`src/rtl/w4823_fir_ofmt.sv`:
```
// FP29-to-FP16 output formatter for the W4823 FIR datapath.
// Two pipeline stages (normalise, then round/classify) feed a small FIFO with a
// valid/ready handshake. Saturation and FIFO-drop events are reported as status.
module w4823_fir_ofmt #(
   parameter int DEPTH      = 4,
   parameter int SAT_TO_INF = 0
) (
   input  logic        clk,
   input  logic        rst_n,
   input  logic        in_valid,
   input  logic [28:0] in_data,
   output logic        out_valid,
   input  logic        out_ready,
   output logic [15:0] out_data,
   output logic        ovf,
   output logic [7:0]  sat_cnt,
   input  logic        clr_stat
);

   localparam int ADDR_W = $clog2(DEPTH);
   localparam int CNT_W  = ADDR_W + 1;
   localparam logic [CNT_W-1:0] FULL_CNT = CNT_W'(DEPTH);

   // Stage-1 leading-one detection and normalisation wires
   logic [4:0]  w_lead;
   logic [4:0]  w_shift;
   logic [21:0] w_normMant;

   // Stage-1 registers
   logic        r_s1Valid;
   logic        r_s1Sign;
   logic [5:0]  r_s1Exp;
   logic [4:0]  r_s1Lead;
   logic [20:0] r_s1Mant;
   logic        r_s1Zero;

   // Stage-2 rounding and classification wires
   logic [9:0]        w_frac;
   logic              w_guard;
   logic              w_sticky;
   logic              w_roundUp;
   logic [10:0]       w_fracSum;
   logic signed [7:0] w_expBiased;
   logic signed [7:0] w_expFinal;
   logic [15:0]       w_result;
   logic              w_sat;

   // Stage-2 registers
   logic        r_s2Valid;
   logic [15:0] r_s2Data;
   logic        r_s2Sat;

   // FIFO storage and control
   logic [15:0]       r_mem [DEPTH];
   logic [ADDR_W-1:0] r_wrPtr;
   logic [ADDR_W-1:0] r_rdPtr;
   logic [CNT_W-1:0]  r_count;
   logic              w_push;
   logic              w_pop;
   logic              w_drop;

   // Status registers
   logic       r_ovf;
   logic [7:0] r_satCnt;

   // Find the highest set mantissa bit and shift it up to bit 21
   always_comb begin
      w_lead = '0;
      for (int i = 0; i < 22; i++) begin
         if (in_data[i]) begin
            w_lead = 5'(i);
         end
      end
      w_shift    = 5'd21 - w_lead;
      w_normMant = in_data[21:0] << w_shift;
   end

   // Stage 1: capture the word with its mantissa already normalised
   always_ff @(posedge clk) begin
      if (!rst_n) begin
         r_s1Valid <= 1'b0;
         r_s1Sign  <= 1'b0;
         r_s1Exp   <= '0;
         r_s1Lead  <= '0;
         r_s1Mant  <= '0;
         r_s1Zero  <= 1'b1;
      end else begin
         r_s1Valid <= in_valid;
         r_s1Sign  <= in_data[28];
         r_s1Exp   <= in_data[27:22];
         r_s1Lead  <= w_lead;
         r_s1Mant  <= w_normMant[20:0];
         r_s1Zero  <= ~w_normMant[21];
      end
   end

   // Round to nearest even; a fraction carry-out bumps the exponent
   always_comb begin
      w_frac      = r_s1Mant[20:11];
      w_guard     = r_s1Mant[10];
      w_sticky    = |r_s1Mant[9:0];
      w_roundUp   = w_guard & (w_sticky | w_frac[0]);
      w_fracSum   = {1'b0, w_frac} + {10'b0, w_roundUp};
      w_expBiased = $signed({3'b000, r_s1Lead}) + $signed({2'b00, r_s1Exp}) - 8'sd37;
      w_expFinal  = w_fracSum[10] ? (w_expBiased + 8'sd1) : w_expBiased;
   end

   // Classify the rounded value: zero, flush-to-zero, overflow, or normal
   always_comb begin
      w_result = {r_s1Sign, w_expFinal[4:0], w_fracSum[9:0]};
      w_sat    = 1'b0;
      if (r_s1Zero) begin
         w_result = {r_s1Sign, 15'b0};
      end else if (w_expFinal <= 8'sd0) begin
         w_result = {r_s1Sign, 15'b0};
      end else if (w_expFinal >= 8'sd31) begin
         w_sat = 1'b1;
         if (SAT_TO_INF != 0) begin
            w_result = {r_s1Sign, 5'h1F, 10'h000};
         end else begin
            w_result = {r_s1Sign, 5'h1E, 10'h3FF};
         end
      end
   end

   // Stage 2: hold the formatted FP16 word ready for the FIFO write
   always_ff @(posedge clk) begin
      if (!rst_n) begin
         r_s2Valid <= 1'b0;
         r_s2Data  <= '0;
         r_s2Sat   <= 1'b0;
      end else begin
         r_s2Valid <= r_s1Valid;
         r_s2Data  <= w_result;
         r_s2Sat   <= w_sat;
      end
   end

   // A full FIFO still accepts a word when the head leaves on the same edge
   always_comb begin
      w_pop  = out_valid & out_ready;
      w_push = r_s2Valid & ((r_count != FULL_CNT) | w_pop);
      w_drop = r_s2Valid & ~w_push;
   end

   // FIFO storage write
   always_ff @(posedge clk) begin
      if (rst_n && w_push) begin
         r_mem[r_wrPtr] <= r_s2Data;
      end
   end

   // FIFO pointers and occupancy count
   always_ff @(posedge clk) begin
      if (!rst_n) begin
         r_wrPtr <= '0;
         r_rdPtr <= '0;
         r_count <= '0;
      end else begin
         if (w_push) begin
            r_wrPtr <= r_wrPtr + ADDR_W'(1);
         end
         if (w_pop) begin
            r_rdPtr <= r_rdPtr + ADDR_W'(1);
         end
         case ({w_push, w_pop})
            2'b10:   r_count <= r_count + CNT_W'(1);
            2'b01:   r_count <= r_count - CNT_W'(1);
            default: r_count <= r_count;
         endcase
      end
   end

   // Sticky drop flag and saturating overflow counter; a clear wins over a same-edge event
   always_ff @(posedge clk) begin
      if (!rst_n) begin
         r_ovf    <= 1'b0;
         r_satCnt <= '0;
      end else if (clr_stat) begin
         r_ovf    <= 1'b0;
         r_satCnt <= '0;
      end else begin
         if (w_drop) begin
            r_ovf <= 1'b1;
         end
         if (r_s2Valid && r_s2Sat && (r_satCnt != 8'hFF)) begin
            r_satCnt <= r_satCnt + 8'd1;
         end
      end
   end

   // The head is shown only while the FIFO holds data, otherwise zero
   always_comb begin
      out_valid = (r_count != '0);
      out_data  = out_valid ? r_mem[r_rdPtr] : 16'h0000;
      ovf       = r_ovf;
      sat_cnt   = r_satCnt;
   end

endmodule
```
`config.mk`:
```
export PLATFORM = asap7
export DESIGN_NAME = w4823_fir_ofmt
export DESIGN_NICKNAME = d
export VERILOG_FILES = /design/src/rtl/w4823_fir_ofmt.sv
export SDC_FILE = /design/constraint.sdc
export NUM_CORES = 1
export LEC_CHECK = 0
export BUFFER_PORTS_ARGS = -buffer_cell BUFx2_ASAP7_75t_R
export CAP_MARGIN = 20
export CORE_MARGIN = 1
export CORE_UTILIZATION = 60
export CORNER = BC
export CTS_CLUSTER_DIAMETER = 8
export DETAILED_ROUTE_END_ITERATION = 7
export HOLD_SLACK_MARGIN = 6.0
export PLACE_DENSITY = 0.81
export SETUP_SLACK_MARGIN = 2.0
export SLEW_MARGIN = 20
export SYNTH_ARGS = -nofsm -noshare
export SYNTH_HDL_FRONTEND = slang
export SYNTH_SLANG_ARGS = --single-unit
```
`constraint.sdc`:
```
# times in ps, capacitances in fF
create_clock -name clk -period 620 [get_ports clk]
set_input_delay 93 -clock clk [delete_from_list [all_inputs] [get_ports clk]]
set_output_delay 93 -clock clk [all_outputs]
set_load 3 [all_outputs]
```
==> results of run 1 <==
worst min path at each step:
stage / depth (start not counted) / slack (ps) / startpoint / to
3_3_place_gp: 1 / 33 / r_s1Valid / r_s2Valid
3_5_place_dp: 1 / 33 / r_s1Valid / r_s2Valid
6_report: 1 / 33 / r_s1Valid / r_s2Valid
5_1_grt: 1 / 35 / r_s1Valid / r_s2Valid
4_1_cts: 1 / 34 / r_s1Valid / r_s2Valid
2_1_floorplan: 1 / 33 / r_s1Sign / r_s2Data[15]
power by group through the flow:
| stage | sequential (mW) | combinational [mW] | clock, mW |
|---|---|---|---|
| 2_1_floorplan | 0.414 | 0.159 | 0 |
| 3_3_place_gp | 0.416 | 0.175 | 0 |
| 3_5_place_dp | 0.418 | 0.178 | 0 |
| 4_1_cts | 0.408 | 0.179 | 0.410 |
| 5_1_grt | 0.410 | 0.187 | 0.420 |
| 6_report | 0.408 | 0.179 | 0.408 |
final cells by class:
class,instances,area [sq um]
clock buffer,27,5.83
clock inverter,5,0.452
fill,852,59.4
inverter,70,3.06
multi-input combinational,579,60.2
sequential,135,39.4
tap,98,2.86
timing repair buffer,60,4.53
registers in the layout, indices dropped and copies added (netlist names), named ones only:
register,flops
ovf,1
r_count,3
r_mem,64
r_rdPtr,2
r_s1Exp,6
r_s1Lead,5
r_s1Mant,21
r_s1Sign,1
r_s1Valid,1
r_s1Zero,1
r_s2Data,16
r_s2Sat,1
r_s2Valid,1
r_wrPtr,2
sat_cnt,8
layout by cell type (no fill, tap or decap), types with 8 or more instances in the layout:
cell and count:
DFFHQNx1_ASAP7_75t_R 134, BUFx2_ASAP7_75t_R 60, OR3x1_ASAP7_75t_R 30, OR4x1_ASAP7_75t_R 11, AND4x1_ASAP7_75t_R 12, OA21x2_ASAP7_75t_R 82
AO32x1_ASAP7_75t_R 11, INVx1_ASAP7_75t_R 70, BUFx10_ASAP7_75t_R 16, AO21x1_ASAP7_75t_R 23, NAND2x1_ASAP7_75t_R 88, OR2x2_ASAP7_75t_R 17
XOR2x2_ASAP7_75t_R 18, AND2x2_ASAP7_75t_R 71, OAI21x1_ASAP7_75t_R 8, OA211x2_ASAP7_75t_R 59, AND3x1_ASAP7_75t_R 43, NOR2x1_ASAP7_75t_R 17
AOI21x1_ASAP7_75t_R 45
cells by family (layout without fill, tap and decap cells):
kind of cell,Yosys count,after routing
XOR/XNOR,23,23
buffers and inverters,118,162
AO/OA/AOI/OAI,245,245
adder cells (fa/ha/maj),4,4
flip-flops,135,135
AND/OR/NAND/NOR,307,307
worst register-to-register path, stage delays in order, from the launching register on:
cell and delay (ps):
DFFHQNx1_ASAP7_75t_R 42, XOR2x2_ASAP7_75t_R 26, AOI21x1_ASAP7_75t_R 12, FAx1_ASAP7_75t_R 19, FAx1_ASAP7_75t_R 20, INVx1_ASAP7_75t_R 13, FAx1_ASAP7_75t_R 18, INVx1_ASAP7_75t_R 12
FAx1_ASAP7_75t_R 58, AND2x2_ASAP7_75t_R 29, NAND2x1_ASAP7_75t_R 9, AO21x1_ASAP7_75t_R 15, OA211x2_ASAP7_75t_R 35, AND3x1_ASAP7_75t_R 26
per-layer routing:
metal / vias to the layer above / GRT usage / share of wire
M1: 2939 / - / -
M2: 3827 / 0.205 / 0.35
M3: 328 / 0.229 / 0.55
M4: 43 / 0.0265 / 0.074
M5: 0 / 0.0267 / 0.022
M6: 0 / 0 / 0
M7: - / 0 / 0
==> out/results.md, run 1 <==
- **status** completed
- **dpl cell area** 110 sq um
- **Setup violations, final** 0
- **DRT Wirelength** 1.88 mm
- **sequence of cells on the critical path** OA211x2, OA21x2, BUFx2
- **Layout Nets** 901
- **power density cells** 8550 nW/um^2
- **DR iter-0 viols** 258
- **Async SR Flop Fraction** 0
- **worst path setup slack after routing** 240 ps
- **via count of the routed design** 7137
- **complex-gate fraction of the synthesized area** 0.261
- **number of maximum-capacitance violations** 0
- **Global Route Usage Sum** 0.101
- **vertical die dimension** 15.3 microns
- **library cell contributing the largest single delay on the critical path** DFFHQNx2_ASAP7_75t_R
- **RSZ-0062 raised after global routing** no
- **worst slew margin relative to its limit** 0.315
- **Int Power** 750 uW
- **Worst path top cell family by delay** flip-flops
- **Pre-antenna DRT Iters** 4
- **Resize count post-CTS** 0
- **Clock transition at path regs** 12 ps
- **post-detail-place hpwl** 1.38 mm
- **Synth area leaders** DFFHQNx1_ASAP7_75t_R (37%), OA21x2_ASAP7_75t_R (7.9%), NAND2x1_ASAP7_75t_R (7.2%)
- **final antenna-violating net count** 0
- **most frequent cell after synthesis** DFFHQNx1_ASAP7_75t_R
- **CTS H-Tree Depth** 4
- **Worst Setup Path Type** register to output pin
- **clock latency of the later-clocked register in the worst-skew pair** 62 ps
- **wire length on M3** 1.04 mm
- **sum of buffers and inverters on the critical path** 1
- **clock buffer depth** 2
- **count of warnings emitted by yosys** 1
- **highest clock rate** 2630 MHz
- **vias in the first global route** 6809
- **required time of the worst setup path** 527 ps
- **horizontal extent of the die** 15.3 microns
- **net switching fraction of the power** 0.246
- **buffers inserted during post-CTS setup optimization** 0
- **Worst Hold Margin** 33.3 ps
- **delay of the slowest critical-path stage** 109 ps
- **adder-cell area share of the yosys netlist** 0.00767
- **Net Count, Synth** 870
- **port bufs** 59
- **TritonCTS Buffers** 17
- **sequential group share of total power** 0.410
- **most frequently used flop master after synthesis** DFFHQNx1_ASAP7_75t_R
- **setup tns final** 0 ps
- **Worst EP arrival** 287 ps
- **M4 WL post-DR** 140 microns
- **routed vias/inst** 7.33
- **filler-free cell count of the finished design** 974
- **gate count of the mapped netlist** 832
- **total non-filler cell area in the finished layout** 116 sq um
- **Overall Power** 995 uW
- **flop and latch count out of synthesis** 135
- **Boundary Pins** 60
- **effective utilization at floorplan** 0.605
- **final weighted congestion of routability-driven global placement** 0.546
- **count of antenna diodes in the layout** 0
- **Hold Violations, Final** 0
- **Reg-to-Reg Start** r_s1Lead[1]
- **transition time at the pin with the least slew margin** 219 ps
- **overall die area** 235 sq um
- **quantity of hold-fixing buffers added after cts** 0
- **average instance area after synthesis** 0.128 sq um
- **largest area contributor in the netlist** DFFHQNx1_ASAP7_75t_R
- **largest fanout of any net on the critical path** 64
- **Static Leak** 80.3 nW
- **Core Box Area** 176 sq um
- **share of the cycle needed by the critical path after routing** 0.613
- **pin count of the biggest net entering global routing** 65
- **CP Depth** 3
- **peak supply drop** 2.45 mV
- **Clock Skews** 4.31 ps
- **Worst R2R Setup Slack** 276 ps
- **endpoint of the most critical setup path** out_data[1]
- **Sinks on Clock Net** 135
- **TritonCTS clock tree** done
- **power share of the clock group** 0.410
- **sequential cell area fraction in the yosys report** 0.370
- **Remaining Overflow, GRT** 0
- **Crit. End Element** output pin
- **fraction of post-synthesis cell area in the top cell type by area** 0.370
- **Psw** 244 uW
- **dominant combinational cell family by area after synthesis** simple AND/OR/NAND/NOR gates
- **wire per inst** 1.93 microns
- **XOR/XNOR Fraction of Synth Area** 0.0347
- **post-placement setup slack** 235 ps
- **worst min-delay path category** register to register
- **share of synthesized cell area in and, or, nand and nor gates** 0.262
- **Post-Synthesis Cell Area** 106 sq um
- **Placed Cells** 942
- **detailed-routing wirelength on M2** 663 microns
- **library cells used by synthesis** 41
- **post-route core utilization** 0.662
- **reg-to-reg endpoint** r_s2Data[10]
- **total number of placement rows** 49
- **final critical path time including I/O delays and setup** 380 ps
- **P&R area growth vs syn** 9.33%
- **first-pass GRT wire length** 3.09 mm
- **ratio of cells with drive above 1 in the final layout** 0.413
- **DRC errors left** 0
- **Max Slew Vio Count** 0
- **combinational share of power** 0.180
- **Post-synth top cells** DFFHQNx1_ASAP7_75t_R (135), NAND2x1_ASAP7_75t_R (88), OA21x2_ASAP7_75t_R (82)
- **buffer cell driving the clock tree root** BUFx4_ASAP7_75t_R
- **crit path launch type** register
- **cells on worst reg2reg path** 13
Power figures use the tool's default switching activity.
==> inputs of run 2 (changes only) <==
Settings changed: CORE_UTILIZATION 60 to 55, PLACE_DENSITY 0.81 to 0.79.
Clock period 620 ps to 330 ps, I/O delays scaled along.
==> run 2 against run 1 <==
Register-to-register slack worse by 260 ps; non-clock buffer count grew 28; worst setup slack lost 230 ps; highest routed layer unchanged; global-route usage decreased by 1.2 points; critical endpoint is now r_s2Sat; cell count increased by 3.1%; clock-buffer cell count grew 1; largest cell class unchanged; core utilization is 4.7 points lower.
==> out/results.md, run 2 (synthesis results as in run 1) <==
- **effective utilization at floorplan** 0.557, was 0.605
- **pin count of the biggest net entering global routing** 65, unchanged
- **status** completed, unchanged
- **crit path launch type** register, unchanged
- **Worst EP arrival** 370 ps, was 287 ps
- **share of the cycle needed by the critical path after routing** 0.958
- **busiest metal layer after global routing** M3, unchanged
- **final antenna-violating net count** 0, unchanged
- **final critical path time including I/O delays and setup** 316 ps
- **Global Route Usage Sum** 0.0895, was 0.101
- **detailed-routing wirelength on M2** 684 microns, was 663 microns
- **P&R area growth vs syn** 10.5%, was 9.33%
- **dpl cell area** 112 sq um, was 110 sq um
- **overall die area** 253 sq um, was 235 sq um
- **most common cell after layout, fill and taps aside** DFFHQNx1_ASAP7_75t_R, unchanged
- **horizontal extent of the die** 15.9 microns, was 15.3 microns
- **clock buffer depth** 2, unchanged
- **final weighted congestion of routability-driven global placement** 0.542, was 0.546
- **filler-free cell count of the finished design** 1004, was 974
- **count of antenna diodes in the layout** 0, unchanged
- **Placed Cells** 964, was 942
- **required time of the worst setup path** 384 ps, was 527 ps
- **number of maximum-capacitance violations** 0, unchanged
- **CTS H-Tree Depth** 4, unchanged
- **wire per inst** 1.79 microns, was 1.93 microns
- **TritonCTS clock tree** done, unchanged
- **largest fanout of any net on the critical path** 8, was 64
- **ratio of cells with drive above 1 in the final layout** 0.430, was 0.413
- **flip-flop count of the largest register, all copies and words added** 64, unchanged
- **worst min-delay path category** input port to register, was register to register
- **M4 WL post-DR** 127 microns, was 140 microns
- **Static Leak** 81.5 nW, was 80.3 nW
- **Clock Skews** 4.46 ps, was 4.31 ps
- **M4 demand-to-capacity share in global routing** 0.0249, was 0.0265
- **buffer cell driving the clock tree root** BUFx4_ASAP7_75t_R, unchanged
- **Layout Nets** 930, was 901
- **Crit. End Element** register, was output pin
- **DRT Wirelength** 1.80 mm, was 1.88 mm
- **routed vias/inst** 7.20, was 7.33
- **RSZ-0062 raised after global routing** no, unchanged
- **TritonCTS Buffers** 17, unchanged
- **top library cells by usage in the layout, fill and taps aside** DFFHQNx1_ASAP7_75t_R (134), NAND2x1_ASAP7_75t_R (88), OA21x2_ASAP7_75t_R (82), unchanged
- **wire length on M3** 947 microns, was 1.04 mm
- **Remaining Overflow, GRT** 0, unchanged
- **register name with the most flops** r_mem, unchanged
- **Worst Setup Path Type** register to register, was register to output pin
- **top flop regs** r_mem x64, r_s1Mant x21, r_s2Data x16, unchanged
- **Pre-antenna DRT Iters** 4, unchanged
- **port bufs** 59, unchanged
- **worst path setup slack after routing** 14.0 ps, was 240 ps
- **post-placement setup slack** -7.61 ps, was 235 ps
- **routing usage on M3** 0.192, was 0.229
- **vias in the first global route** 6674, was 6809
- **setup tns final** 0 ps, unchanged
- **clock latency of the later-clocked register in the worst-skew pair** 62 ps, about the same
- **Filler Cells Inserted** 1005, was 852
- **worst slew margin relative to its limit** 0.555, was 0.315
- **transition time at the pin with the least slew margin** 142 ps, was 219 ps
- **Hold Violations, Final** 0, unchanged
- **total non-filler cell area in the finished layout** 118 sq um, was 116 sq um
- **M2 usage in global routing** 0.191, was 0.205
- **Sinks on Clock Net** 135, unchanged
- **first-pass GRT wire length** 2.97 mm, was 3.09 mm
- **Setup violations, final** 0, unchanged
- **DR iter-0 viols** 234, was 258
- **DRC errors left** 0, unchanged
- **total number of placement rows** 51, was 49
- **post-route core utilization** 0.615, was 0.662
- **peak supply drop** 4.01 mV, was 2.45 mV
- **vertical die dimension** 15.9 microns, was 15.3 microns
- **Boundary Pins** 60, unchanged
- **via count of the routed design** 7230, was 7137
- **Max Slew Vio Count** 0, unchanged
- **power density cells** 14800 nW/um^2, was 8550 nW/um^2
- **Resize count post-CTS** 0, unchanged
- **post-detail-place hpwl** 1.29 mm, was 1.38 mm
- **highest clock rate** 3160 MHz
- **Clock transition at path regs** 11 ps, was 12 ps
- **Core Box Area** 191 sq um, was 176 sq um
==> run 2: changes by cell type in the layout (fill, tap and decap cells not counted) <==
cell                 change
BUFx3_ASAP7_75t_R       +18
BUFx2_ASAP7_75t_R       +12
BUFx12_ASAP7_75t_R       -6
BUFx4f_ASAP7_75t_R       +3
BUFx6f_ASAP7_75t_R       +3
INVx5_ASAP7_75t_R        -3
BUFx24_ASAP7_75t_R       -1
INVx3_ASAP7_75t_R        -1
OA211x2_ASAP7_75t_R      +1
==> run 2: final timing paths <==
| path | from | to | slack, ps | depth (start not counted) |
|---|---|---|---|---|
| worst max-delay path | r_s1Exp[1] | r_s2Sat | 14 | 13 |
| worst min-delay path | in_data[25] | r_s1Exp[3] | 11 | 3 |
| worst max register to register | r_s1Exp[1] | r_s2Sat | 14 | 13 |
| worst min register to register | r_s1Valid | r_s2Valid | 31 | 1 |
==> run 2: area by class of cell <==
type,instances,area [sq um],area share
clock buffer,28,4.87,0.0414
clock inverter,1,0.0729,0.000620
inverter,70,3.06,0.0260
multi-input combinational,580,60.3,0.513
sequential,135,39.4,0.335
tap,102,2.97,0.0253
timing repair buffer,88,6.90,0.0586
==> run 2: per-layer routing <==
| metal | share of wire | up-vias |
|---|---|---|
| M7 | 0 | - |
| M3 | 0.53 | 292 |
| M2 | 0.38 | 3895 |
| M5 | 0.024 | 0 |
| M4 | 0.070 | 46 |
| M1 | - | 2997 |
| M6 | 0 | 0 |
==> run 2: through the flow <==
stage	hold slack, ps	total power, mW
after detailed placement	33.3	1.12
after floorplan	32.8	1.08
after global routing	8.13	1.78
final	10.8	1.74
after global placement	33.0	1.12
after CTS	10.3	1.74
==> run 2: timing repair <==
action / in CTS / in global routing
hold endpoints to repair: 8 / 0
endpoints found under the setup margin: 15 / 15
hold buffers: 8 / 0
setup buffers: 2 / 0
gates cloned: 0 / 1
pin swaps: 1 / 2
==> run 2: worst max-delay path, stage by stage (launching register included) <==
cell and delay, ps:
DFFHQNx1_ASAP7_75t_R 40, XOR2x2_ASAP7_75t_R 25, AOI21x1_ASAP7_75t_R 13, FAx1_ASAP7_75t_R 20
FAx1_ASAP7_75t_R 20, INVx1_ASAP7_75t_R 12, FAx1_ASAP7_75t_R 16, INVx1_ASAP7_75t_R 13
FAx1_ASAP7_75t_R 34, BUFx3_ASAP7_75t_R 18, OR3x1_ASAP7_75t_R 22, AO21x1_ASAP7_75t_R 17
OA211x2_ASAP7_75t_R 36, AND2x2_ASAP7_75t_R 20
==> run 2: power by group <==
part / switching (mW) / total, mW / internal, mW
Clock: 0.229 / 0.625 / 0.396
Combinational: 0.154 / 0.350 / 0.196
Sequential: 0.0482 / 0.764 / 0.716
Total: 0.431 / 1.74 / 1.31
